===== src/rtl/fpu_pkg.sv =====
// fpu_pkg: shared definitions for the FP execute-stage issue logic.
//   - selFPU operation codes as produced by the decoder
//   - issue FSM state encoding
//   - fixed FPU latencies and the latency lookup used by the issue
//     controller and the hazard unit
package fpu_pkg;

  localparam int CNT_W    = 5;
  localparam int LAT_ADD  = 3;
  localparam int LAT_MUL  = 4;
  localparam int LAT_DIV  = 12;
  localparam int LAT_SQRT = 16;

  localparam logic [4:0] FPU_ADD  = 5'd0;
  localparam logic [4:0] FPU_SUB  = 5'd1;
  localparam logic [4:0] FPU_MUL  = 5'd2;
  localparam logic [4:0] FPU_DIV  = 5'd3;
  localparam logic [4:0] FPU_SQRT = 5'd4;

  typedef enum logic [1:0] {
    IDLE = 2'd0,
    BUSY = 2'd1,
    DONE = 2'd2
  } fpu_state_t;

  // Cycles the FPU core needs for a given select. Moves, compares,
  // sign-injects and unlisted codes complete in a single cycle.
  function automatic logic [CNT_W-1:0] fpu_latency(input logic [4:0] sel);
    logic [CNT_W-1:0] lat;
    case (sel)
      FPU_ADD, FPU_SUB: lat = CNT_W'(LAT_ADD);
      FPU_MUL:          lat = CNT_W'(LAT_MUL);
      FPU_DIV:          lat = CNT_W'(LAT_DIV);
      FPU_SQRT:         lat = CNT_W'(LAT_SQRT);
      default:          lat = CNT_W'(1);
    endcase
    return lat;
  endfunction

endpackage


===== src/rtl/fpu_issue_ctrl.sv =====
// fpu_issue_ctrl: execute-stage sequencer for multi-cycle FP operations.
// Accepts an FP op from E, launches the FPU core, counts its fixed latency
// on a down-counter, stalls F/D/E meanwhile, then produces a one-cycle
// FP register-file writeback strobe.
//
// Ports:
//   clk, reset           clock (rising edge), async active-high reset
//   op_valid             FP instruction present in E
//   selFPU[4:0]          FPU operation select from decoder
//   RegWriteF            instruction writes the FP register file
//   rdE[4:0]             destination register
//   flush                kill the E-stage instruction
//   fpu_start            one-cycle launch pulse to the FPU core
//   fpu_sel[4:0]         captured select, held for the whole operation
//   fpu_abort            one-cycle pulse when a BUSY op is flushed
//   stall                hold F/D/E stages
//   wb_valid, wb_we      result strobe and its register-write qualifier
//   wb_rd[4:0]           captured destination register
//   op_count[15:0]       completed-operation counter (wraps)
//
// state | meaning
// IDLE  | no op in flight; accept op_valid when not flushed
// BUSY  | FPU core running; cnt holds remaining cycles
// DONE  | result ready; writeback strobe, pipeline released this cycle
module fpu_issue_ctrl
  import fpu_pkg::*;
(
  input  logic       clk,
  input  logic       reset,
  input  logic       op_valid,
  input  logic [4:0] selFPU,
  input  logic       RegWriteF,
  input  logic [4:0] rdE,
  input  logic       flush,
  output logic       fpu_start,
  output logic [4:0] fpu_sel,
  output logic       fpu_abort,
  output logic       stall,
  output logic       wb_valid,
  output logic       wb_we,
  output logic [4:0] wb_rd,
  output logic [15:0] op_count
);

  fpu_state_t       r_state;
  fpu_state_t       w_next_state;
  logic [CNT_W-1:0] r_cnt;
  logic [4:0]       r_sel;
  logic             r_we;
  logic [4:0]       r_rd;
  logic [15:0]      r_op_count;
  logic             r_start;
  logic             r_abort;

  logic             w_accept;
  logic             w_done;

  assign w_accept = (r_state == IDLE) && op_valid && !flush;
  // A flush landing in DONE kills the writeback combinationally.
  assign w_done   = (r_state == DONE) && !flush;

  always_comb begin
    w_next_state = r_state;
    case (r_state)
      IDLE:    if (w_accept) w_next_state = BUSY;
      BUSY:    if (r_cnt <= CNT_W'(1)) w_next_state = DONE;
      DONE:    w_next_state = IDLE;
      default: w_next_state = IDLE;
    endcase
    if (flush) w_next_state = IDLE;
  end

  always_ff @(posedge clk or posedge reset) begin
    if (reset) begin
      r_state    <= IDLE;
      r_cnt      <= '0;
      r_sel      <= '0;
      r_we       <= 1'b0;
      r_rd       <= '0;
      r_op_count <= '0;
      r_start    <= 1'b0;
      r_abort    <= 1'b0;
    end else begin
      r_state <= w_next_state;
      r_start <= w_accept;
      r_abort <= flush && (r_state == BUSY);
      if (w_accept) begin
        r_cnt <= fpu_latency(selFPU);
        r_sel <= selFPU;
        r_we  <= RegWriteF;
        r_rd  <= rdE;
      end else if (r_state == BUSY) begin
        r_cnt <= r_cnt - CNT_W'(1);
      end
      if (w_done) r_op_count <= r_op_count + 16'd1;
    end
  end

  assign fpu_start = r_start;
  assign fpu_abort = r_abort;
  assign fpu_sel   = r_sel;
  assign wb_rd     = r_rd;
  assign op_count  = r_op_count;
  assign wb_valid  = w_done;
  assign wb_we     = w_done && r_we;
  // Gated by reset so the pipeline is released the instant reset rises.
  assign stall     = op_valid && (r_state != DONE) && !flush && !reset;

endmodule


===== config.mk =====
export PLATFORM = ihp-sg13g2
export DESIGN_NAME = fpu_issue_ctrl
export DESIGN_NICKNAME = d
export VERILOG_FILES = /design/src/rtl/fpu_pkg.sv /design/src/rtl/fpu_issue_ctrl.sv
export SDC_FILE = /design/constraint.sdc
export NUM_CORES = 1
export LEC_CHECK = 0
export BUFFER_PORTS_ARGS = -buffer_cell sg13g2_buf_4
export CAP_MARGIN = 5
export CELL_PAD_IN_SITES_DETAIL_PLACEMENT = 0
export CELL_PAD_IN_SITES_GLOBAL_PLACEMENT = 1
export CORE_MARGIN = 20
export CORE_UTILIZATION = 45
export DETAILED_ROUTE_END_ITERATION = 12
export GPL_ROUTABILITY_DRIVEN = 0
export PLACE_DENSITY = 0.92
export SYNTH_ARGS = -nofsm -noshare
export SYNTH_HDL_FRONTEND = slang
export SYNTH_SLANG_ARGS = --single-unit

===== constraint.sdc =====
create_clock -name clk -period 1.9 [get_ports clk]
set_clock_uncertainty 0.05 [all_clocks]
set_input_delay 0.38 -clock clk [delete_from_list [all_inputs] [get_ports clk]]
set_output_delay 0.38 -clock clk [all_outputs]
set_load 0.05 [all_outputs]

# Yosys cells after proc, flatten, opt, wreduce, memory -nomap -nowiden
# Index checks and enable logic that the tools add are counted.
dict set report word_totals {
  input_bits 15
  latchBits 0
  elab_cells 42
  rom_bits 0
  ramBits 0
  mem_count 0
  register_bits 36
}
dict set report classes {
  n_addsub 2
  div 0
  n_reduce_logical 15
  shifts 0
  bitwise 0
  n_lt_le_gt_ge 1
  n_mux 7
  n_mul 0
  eq_ne 9
}
# operator count
set op_table {}
lappend op_table {{$pmux W5 S4} 1}
lappend op_table {{$add A16 B1 Y16 const B} 1}
lappend op_table {{$eq A5 B2 Y1 const B} 2}
lappend op_table {{$mux W5} 2}
lappend op_table {{$logic_and A1 B1 Y1} 8}
lappend op_table {{$mux W2} 3}
lappend op_table {{$ne A3 B3 Y1 const B} 2}
lappend op_table {{$eq A5 B1 Y1 const B} 1}
lappend op_table {{$eq A5 B3 Y1 const B} 1}
lappend op_table {{$le A5 B1 Y1 const B} 1}
lappend op_table {{$logic_not A5 Y1} 1}
lappend op_table {{$sub A5 B1 Y5 const B} 1}
lappend op_table {{$pmux W2 S2} 1}
lappend op_table {{$eq A2 B1 Y1 const B} 1}
lappend op_table {{$eq A2 B2 Y1 const B} 1}
lappend op_table {{$logic_not A1 Y1} 2}
lappend op_table {{$logic_not A2 Y1} 1}
lappend op_table {{$ne A2 B2 Y1 const B} 1}
lappend op_table {{$reduce_and A2 Y1} 1}
lappend op_table {{$reduce_bool A2 Y1} 1}
lappend op_table {{$reduce_or A2 Y1} 1}

# Logic depth before layout (Yosys ltp)
# Gate-level depths: netlist of run 1.
dict set report logic_depth {
  word_depth 6
  ltp_mapped 6
  mapped_depth_nobuf 5
}

# Worst setup path before layout of run 1
# OpenSTA, ideal clock, no wires.
dict set report synth_timing {
  path_type {input to output}
  start {in flush}
  end {out wb_we}
  arrival_time_ns 1.132
  n_path_buf 0
  required_time_ns 1.470
  path_slack_ns 0.338
  cell_stages 2
  cell_sequence {nor2_1 and2_1}
}
dict set report synth_between {
  elab_chain_cells 3
}
# element line_no
set synth_rtl {}
lappend synth_rtl {{from (decl)} fpu_issue_ctrl.sv:34} ;# input logic flush,
lappend synth_rtl {{$logic_not A1 Y1} fpu_issue_ctrl.sv:60} ;# assign w_done = (r_state == DONE) && !flush;
lappend synth_rtl {{$logic_and A1 B1 Y1} fpu_issue_ctrl.sv:60}
lappend synth_rtl {{$logic_and A1 B1 Y1} fpu_issue_ctrl.sv:105} ;# assign wb_we = w_done && r_we;
lappend synth_rtl {{to (decl)} fpu_issue_ctrl.sv:40} ;# output logic wb_we,
# No other way between the ends.

# Worst setup path in the final report of run 1
dict set report layout_timing {
  start {reg r_state[0]}
  end {out wb_we}
}
dict set report layout_between {
  elab_chain_cells 3
}
# element line_no
set layout_rtl {}
lappend layout_rtl {{from (decl)} fpu_issue_ctrl.sv:45} ;# fpu_state_t r_state;
lappend layout_rtl {{from (signal assigned)} fpu_issue_ctrl.sv:84} ;# r_state <= w_next_state;
lappend layout_rtl {{$eq A2 B2 Y1} fpu_issue_ctrl.sv:60}
lappend layout_rtl {{$logic_and A1 B1 Y1} fpu_issue_ctrl.sv:60}
lappend layout_rtl {{$logic_and A1 B1 Y1} fpu_issue_ctrl.sv:105}
# No other way between the ends.

==> run_results.csv, run 1 <==
group,metric,value,unit
sta,drv_fanout,0,
setup_path,worst-path-buf-inv,1,
setup_path,worstPathMaxFanout,6,
clocking,clock_sinks,36,
setup_path,startpoint_type,"register",
finish,drive_gt1_share,28.7,%
finish,diodes,0,
die,core-area,5950,µm²
die,dieArea,14200,µm²
synthesis,synthesis.area,2830,µm²
power,power_density,584,nW/µm²
clocking,htree_levels,3,
min_path,whs_path_depth,2,
sta,tns,0,ns
setup_path,crit_required,1.47,ns
sta,layout_min_cycle_time,1.53,ns
finish,final_cell_mix,"54 x buf_4, 36 x dfrbpq_1, 16 x xnor2_1, 11 x nand2_1",
setup_path,worst-path-stages,4,
route,ant_nets,0,
synthesis,syn-num-nets,147,
power,power.share.switching,24.0,%
route,drt_wl_total,5020,µm
synthesis,yosys_warnings,1,
power,ir_worst_vdd,6.86,mV
setup_path,crit_type,"reg2out",
power,seqPwrFrac,61.3,%
grt,grt_pass1_vias,1206,
setup_path,cp-end-kind,"primary output",
die,taps,0,
die,rows,20,
die,die_h,119,µm
power,internal-power,0.00162,W
power,p_leak,171,nW
synthesis,ys_seq_area_share,62.3,%
grt,grt_pass1_wl,7850,µm
synthesis,yosys.cell_types.count,24,
sta,hold_viol,0,
grt,grt_max_degree,9,
setup_path,crit_path_max_incr_delay,0.25,ns
clocking,path_clk_slew,0.04,ns
power,combPwrFrac,22.6,%
placement,placed_area,3510,µm²
clocking,cts_buffer_depth,2,
grt,track_usage,5.15,%
sta,finalSetupViolCount,0,
sta,tightest_slew,0.338,ns
sta,fmax,654,MHz
power,p_clk_share,16.0,%
clocking,cts_tree,"built",
finish,final_area,3660,µm²
setup_path,rrSetupSlack,0.66,ns
sta,relSlewSlack,86.5,%
min_path,hold_class,"reg2reg",
setup_path,critPathCapture,"wb_we",
placement,port_buffers,45,
synthesis,ys_ff_latch,36,
finish,final_common_cell,"buf_4",
grt,antenna_found_initial,0,
setup_path,reg2reg_to,"op_count[14]",
clocking,clock_latency,0.22,ns
setup_path,worstPathCellList,"nand2b_1 > nor2_1 > and2_1 > buf_4",
clocking,cts_hold_repair.buffers,0,
power,p_sw,0.000514,W
die,dieWidth,119,µm
setup_path,critPathLaunch,"r_state[0]",
setup_path,cp_slowest_cell,"nor2_1",
sta,grt_setup_unrepaired,"no",
clocking,post_cts_resized,0,
synthesis,avgSynthCellArea,21.4,µm²
die,start_util,47.6,%
sta,finalCritPeriodShare,80.5,%
route,drtIter0Drc,73,
route,dr.pass1.iters,4,
route,routedWlPerCell,25.8,µm
route,dr_total_vias,1097,
finish,nets,208,
outcome,status,"completed",
job,max-cap-violations,0,
finish,syn2layout_area_growth,29.4,%
setup_path,critPathArrivalTime,1.10,ns
setup_path,crit_family,"simple AND/OR/NAND/NOR gates",
sta,final-max-slew-violation-count,0,
synthesis,synthCells,132,
grt,gr-total-overflow,0,
clocking,cts_made_buffers,9,
clocking,cts_root_buf,"buf_4",
placement,dp_hpwl,4050,µm
setup_path,reg2reg_depth,4,
route,viasPerCell,5.63,
route,post-route-drc-count,0,
setup_path,rr_startpoint,"op_count[2]",
clocking,cts_setup_buffers,0,
die,pin_count,46,
## per-layer routing
metal / share of wire [%] / GRT usage [%] / up-vias / wire, µm
Metal5: 0 / 0 / - / 0
Metal1: - / - / 599 / -
Metal2: 57 / 13.5 / 484 / 2840
Metal3: 42 / 7.82 / 14 / 2110
Metal4: 1.3 / 0 / 0 / 67
## state kept, by name, summed over array words and instances (netlist names)
signal / flops
op_count: 16
fpu_sel: 5
r_cnt: 5
wb_rd: 5
r_state: 2
fpu_abort: 1
fpu_start: 1
r_we: 1
## Yosys cell counts (all sizes together)
cell    number  area share, %
xnor2       16            8.2
nor2b        1           0.32
nand3        7            2.2
nand2b       3           0.96
xor2         4            2.1
nor3         6            2.2
nor4         4            1.9
o21ai        3           0.96
buf          2           0.83
nor2         5            1.3
inv          6            1.2
nand2       11            2.8
nand4        2           0.77
or2          1           0.32
a21oi        7            2.2
a22oi        1           0.38
and2         4            1.3
mux2        10            6.4
dfrbpq      36             62
a21o         1           0.45
or3          2           0.90
## worst register-to-register path, stage by stage, from the launching register on
cell and delay, ns:
dfrbpq_1 0.23, nand3_1 0.17, nor4_2 0.33, nand4_1 0.21, xnor2_1 0.13
## logic make-up after synthesis
kind of cell           Yosys count  synth area share, %
XOR/XNOR                        20                 10.3
multiplexers                    10                 6.41
flip-flops                      36                 62.3
AND/OR/NAND/NOR                 46                 15.0
AO/OA/AOI/OAI                   12                 4.04
buffers and inverters            8                 1.99
## area by class of cell
cell class	instances	area, µm²
fillers	290	2290
clock inverters	4	21.8
repair buffers	52	704
flip-flops and latches	36	1760
inverters	6	32.7
multi-input cells	88	1010
clock buffers	9	131
## power groups by stage
| stage | registers, W | clock network (W) | logic [W] |
|---|---|---|---|
| after global routing | 0.00133 | 0.000383 | 0.000517 |
| after floorplan | 0.00147 | 0 | 0.000156 |
| final | 0.00131 | 0.000343 | 0.000484 |
| after detailed placement | 0.00132 | 0 | 0.000492 |
| after CTS | 0.00132 | 0.000358 | 0.000492 |
| after global placement | 0.00132 | 0 | 0.000483 |
## through the flow
step	hold slack, ns	power, W	instances	setup slack (ns)	util (%)
floorplan	0.220	0.00162	132	0.338	-
global placement	0.225	0.00180	182	0.560	59.0
detailed placement	0.227	0.00182	182	0.531	59.0
CTS	0.242	0.00216	195	0.369	61.6
global route	0.262	0.00223	195	0.286	61.6
finish	0.240	0.00214	195	0.371	61.6
## worst min-delay path by stage
stage                       from      endpoint  slack [ns]
detailed placement  op_count[15]  op_count[15]        0.23
global route        op_count[15]  op_count[15]        0.26
CTS                 op_count[15]  op_count[15]        0.24
finish                fpu_sel[1]    fpu_sel[1]        0.24
global placement    op_count[15]  op_count[15]        0.23
floorplan               r_cnt[2]      r_cnt[2]        0.22
Note: power is estimated with default switching activity, not from simulation.
==> run 2: changes to the inputs <==
Settings changed: CORE_UTILIZATION 45 to 42, PLACE_DENSITY 0.92 to 0.87.
Clock period 1.9 ns to 1.47 ns, I/O delays scaled along.
==> run 2 against run 1 <==
Combinational power rose by 29%. Core utilization down 4.8 points. Clock power is 32% higher. Final area up 0.30%.
==> run_results.csv, run 2 (synthesis results as in run 1) <==
group,metric,value,unit
sta,layout_min_cycle_time,1.35,ns
grt,gr-total-overflow,0,
sta,fmax,742,MHz
grt,antenna_found_initial,0,
route,routedWlPerCell,25.7,µm
finish,multi_input_area,1010,µm²
route,viasPerCell,5.46,
setup_path,cp-end-kind,"primary output",
finish,final_cell_mix,"54 x buf_4, 36 x dfrbpq_1, 16 x xnor2_1, 11 x nand2_1",
setup_path,worstPathMaxFanout,6,
setup_path,rr_startpoint,"op_count[2]",
power,power,0.00278,W
sta,drv_fanout,0,
setup_path,crit_required,1.13,ns
grt,grt_pass1_wl,7930,µm
placement,dp_hpwl,4070,µm
outcome,status,"completed",
grt,grt_max_degree,9,
setup_path,crit_path_max_incr_delay,0.19,ns
setup_path,reg2reg_to,"op_count[7]",
grt,grt_pass1_vias,1190,
die,dieWidth,122,µm
finish,diodes,0,
clocking,clock_latency,0.22,ns
die,core-area,6480,µm²
route,drtIter0Drc,42,
placement,placed_area,3520,µm²
route,ant_nets,0,
clocking,clock_sinks,36,
clocking,cts_root_buf,"buf_4",
placement,port_buffers,45,
sta,tns,0,ns
clocking,path_clk_slew,0.04,ns
sta,finalCritPeriodShare,91.7,%
sta,finalSetupViolCount,0,
sta,hold_viol,0,
finish,largest_reg_flops,16,
clocking,htree_levels,3,
job,max-cap-violations,0,
min_path,hold_class,"in2reg",
finish,final_common_cell,"buf_4",
die,pin_count,46,
setup_path,crit_type,"reg2out",
sta,tightest_slew,0.358,ns
finish,syn2layout_area_growth,29.8,%
min_path,min_from,"flush",
die,die_h,122,µm
route,dr_total_vias,1071,
setup_path,rrSetupSlack,0.24,ns
die,start_util,43.7,%
clocking,cts_made_buffers,9,
route,drt_wl_total,5040,µm
die,rows,21,
route,dr.pass1.iters,4,
die,taps,0,
finish,regArea,1760,µm²
min_path,whs_path_depth,3,
power,ir_worst_vdd,3.70,mV
finish,fillCellCount,343,
die,dieArea,14900,µm²
sta,final-max-slew-violation-count,0,
sta,relSlewSlack,85.7,%
sta,hold_slack,0.194,ns
power,p_leak,201,nW
finish,nets,209,
setup_path,startpoint_type,"register",
min_path,whs_endpoint,"fpu_abort",
clocking,cts_buffer_depth,2,
finish,drive_gt1_share,29.1,%
route,post-route-drc-count,0,
setup_path,cp_slowest_cell,"dfrbpq_1",
sta,grt_setup_unrepaired,"no",
setup_path,crit_family,"simple AND/OR/NAND/NOR gates",
setup_path,reg2reg_depth,4,
setup_path,worst-path-buf-inv,1,
clocking,cts_tree,"built",
setup_path,critPathArrivalTime,1.00,ns
grt,track_usage,5.08,%
power,power_density,756,nW/µm²
finish,final_area,3670,µm²
setup_path,worstPathCellList,"nand2b_1 > nor2_2 > and2_1 > buf_4",
run 2: cell count changes in the layout (fill, tap and decap cells not counted):
| cell | previous run | this run |
|---|---|---|
| buf_1 | 7 | 8 |
| nor2_1 | 5 | 4 |
| nor2_2 | 0 | 1 |
run 2: worst max path at each step:
stage	startpoint	to	cells past startpoint
finish	r_state[0]	wb_we	4
global route	r_state[0]	wb_we	4
CTS	r_state[0]	wb_we	4
detailed placement	flush	wb_we	4
global placement	flush	fpu_sel[2]	5
floorplan	r_state[0]	wb_we	3
run 2: area by class of cell:
| cell class | count | share of cell area (%) |
|---|---|---|
| Clock buffer | 9 | 3.56 |
| Clock inverter | 4 | 0.593 |
| Inverter | 6 | 0.889 |
| Multi-Input combinational cell | 88 | 27.6 |
| Sequential cell | 36 | 48.0 |
| Timing Repair Buffer | 53 | 19.4 |
run 2: metal layers:
layer,vias to the layer above,track usage (%),wire [µm]
Metal5,-,0,0
Metal3,13,7.33,2070
Metal1,610,-,-
Metal2,448,13.8,2920
Metal4,0,0,51
run 2: through the flow:
stage	utilization (%)	cells	worst slack (ns)
3_5_place_dp	54.3	183	0.255
6_report	56.7	196	0.122
5_1_grt	56.7	196	0.0278
2_1_floorplan	-	132	0.0267
3_3_place_gp	54.3	183	0.283
4_1_cts	56.7	196	0.0118
run 2: what timing repair did:
item                                    4_1_cts  5_1_grt
resized for setup                             0        1
hold buffers                                  0        0
setup buffers                                 0        0
endpoints found under the hold margin         0        0
endpoints found under the setup margin        0        2
run 2: power breakdown:
group	internal (W)	switching [W]	total, W
clock	0.000232	0.000221	0.000453
sequential	0.00160	0.000103	0.00170
combinational	0.000269	0.000352	0.000622
total	0.00210	0.000676	0.00278
run 2: worst register-to-register path, stage delays in order (launching register included):
cell and delay [ns]:
dfrbpq_1 0.24, nand3_1 0.18, nor4_1 0.35, nand3_1 0.17, xnor2_1 0.12
==> run 3: changes to the inputs <==
Settings changed: ABC_AREA set to 1, CORE_UTILIZATION 42 to 45, PLACE_DENSITY 0.87 to 0.94.
Clock period 1.47 ns to 1.75 ns, I/O delays scaled along.
==> run 3 against run 2 <==
Wire length rose by 13%. Critical path depth rose by 2. Setup slack improved by 0.29 ns. Critical endpoint is now op_count[11]. Largest power group unchanged.
==> run_results.csv, run 3 <==
group,metric,value,unit
placement,place_inst,213,
power,power,0.00239,W
min_path,whs_endpoint,"fpu_sel[2]",
placement,placed_area,3600,µm²
setup_path,rrSetupSlack,0.41,ns
sta,grt_setup_unrepaired,"no",
synthesis,synth_common_cells,"36 x dfrbpq_1, 25 x inv_1, 25 x nand2_1",
finish,final_cell_mix,"54 x buf_4, 36 x dfrbpq_1, 28 x inv_1, 25 x nand2_1, 12 x nand3_1",
die,pin_count,46,
power,p_clk_share,16.1,%
synthesis,synthesis.area,2900,µm²
clocking,cts_hold_repair.buffers,0,
placement,dp_hpwl,4540,µm
sta,tns,0,ns
power,internal-power,0.00177,W
clocking,cts_buffer_depth,2,
synthesis,ys_seq_area_share,60.8,%
route,routedWlPerCell,25.3,µm
setup_path,rr_startpoint,"r_state[1]",
die,dieArea,14500,µm²
clocking,cts_made_buffers,9,
power,power.share.switching,25.9,%
die,core-area,6060,µm²
min_path,whs_path_depth,2,
power,p_leak,171,nW
setup_path,crit_type,"reg2reg",
synthesis,syn-num-nets,177,
sta,hold_slack,0.244,ns
route,dr_wl_metal3,2380,µm
synthesis,yosys.cell_types.count,20,
synthesis,synthCells,162,
finish,diodes,0,
sta,hold_viol,0,
clocking,path_clk_slew,0.04,ns
sta,finalSetupViolCount,0,
power,ir_worst_vdd,4.02,mV
die,taps,0,
die,start_util,47.9,%
sta,relSlewSlack,88.7,%
grt,grt_pass1_vias,1346,
clocking,htree_levels,3,
sta,tightest_slew,0.284,ns
power,combPwrFrac,24.2,%
sta,drv_fanout,0,
setup_path,crit_required,1.80,ns
route,dr_total_vias,1258,
clocking,cts_root_buf,"buf_4",
route,metal2_length,3280,µm
grt,antenna_found_initial,0,
grt,gr-total-overflow,0,
synthesis,synth_top_area_cell,"dfrbpq_1",
finish,final_area,3760,µm²
setup_path,worstPathMaxFanout,6,
route,drtIter0Drc,49,
clocking,clock_sinks,36,
die,rows,20,
synthesis,avgSynthCellArea,17.9,µm²
synthesis,ys_ff_latch,36,
min_path,min_from,"fpu_sel[2]",
setup_path,critPathArrivalTime,1.39,ns
setup_path,reg2reg_to,"op_count[11]",
setup_path,startpoint_type,"register",
clocking,cts_setup_buffers,0,
min_path,hold_class,"reg2reg",
setup_path,cp-end-kind,"register",
sta,layout_min_cycle_time,1.34,ns
synthesis,yosys_warnings,1,
setup_path,critPathLaunch,"r_state[1]",
die,die_h,120,µm
route,dr.pass1.iters,4,
synthesis,yosysTopAreaCellShare,60.7,%
grt,grt_pass1_wl,9130,µm
die,dieWidth,120,µm
clocking,clock_latency,0.22,ns
route,highest_layer,"Metal4",
outcome,status,"completed",
power,seqPwrFrac,59.7,%
route,viasPerCell,5.57,
setup_path,reg2reg_depth,6,
finish,largest_reg_flops,16,
clocking,post_cts_resized,0,
finish,nets,239,
finish,final_common_cell,"buf_4",
sta,final-max-slew-violation-count,0,
grt,track_usage,5.89,%
grt,grt_max_degree,9,
synthesis,synth_flop_cell,"dfrbpq_1",
sta,fmax,746,MHz
placement,port_buffers,45,
route,wl_metal4,53,µm
power,p_sw,0.000619,W
synthesis,ys_top_cells_by_area,"dfrbpq_1 61%, nand2_1 6.3%, inv_1 4.7%, mux2_1 4.4%, nand3_1 3.8%",
clocking,cts_tree,"built",
route,post-route-drc-count,0,
finish,syn2layout_area_growth,29.4,%
finish,drive_gt1_share,26.5,%
route,drt_wl_total,5710,µm
finish,stdcell_count,226,
route,ant_nets,0,
power,power_density,636,nW/µm²
job,max-cap-violations,0,
synthesis,synth_most_common_cell,"dfrbpq_1",
sta,finalCritPeriodShare,76.6,%
==> run 3: cell types whose count changed in the layout (fill, tap and decap cells not counted), moves of 5 or more <==
cell,before,now
nand2_1,11,25
nor2b_1,1,7
nand3_1,7,12
inv_1,10,28
xnor2_1,16,5
==> run 3: layer usage <==
layer | GRT usage (%) | up-vias
Metal1 | - | 678
Metal5 | 0 | -
Metal4 | 0 | 0
Metal2 | 16.5 | 570
Metal3 | 8.11 | 10
==> run 3: power by group through the flow <==
stage	clock network (W)	logic [W]	registers [W]
5_1_grt	0.000430	0.000621	0.00144
3_3_place_gp	0	0.000569	0.00143
4_1_cts	0.000398	0.000586	0.00143
3_5_place_dp	0	0.000585	0.00144
2_1_floorplan	0	0.000182	0.00161
6_report	0.000385	0.000577	0.00143
==> run 3: stage by stage <==
stage               util (%)  setup slack, ns
floorplan                  -            0.198
global placement        59.5            0.330
detailed placement      59.5            0.247
CTS                     62.0            0.404
global route            62.0            0.277
finish                  62.0            0.410
==> run 3: how the worst max path moves through the flow <==
stage,end,slack [ns],cells after the start
final,op_count[11],0.41,6
after global routing,op_count[11],0.28,6
after CTS,wb_we,0.40,4
after detailed placement,op_count[11],0.25,6
after global placement,op_count[11],0.33,6
after floorplan,op_count[11],0.20,5
==> run 3: cells by family after synthesis <==
kind of cell | after synthesis | share of synthesized area (%)
buf+inv | 28 | 5.56
mux | 7 | 4.38
xor+xnor | 10 | 5.00
flops | 36 | 60.8
compound gates | 18 | 5.75
simple gates | 63 | 18.6
==> run 3: worst max-delay path, stage by stage, from the launching register on <==
cell and delay, ns:
dfrbpq_1 0.23, inv_4 0.04, nor3_2 0.16, nand3_1 0.31, nor2b_2 0.18, nand3_1 0.14
nor2b_1 0.10
==> run 3: layout make-up <==
type                       count  area (µm²)
sequential                    36        1760
clock buffer                   9         131
fill                         305        2300
multi-input combinational     98         978
inverter                      26         149
timing repair buffer          53         713
clock inverter                 4        21.8
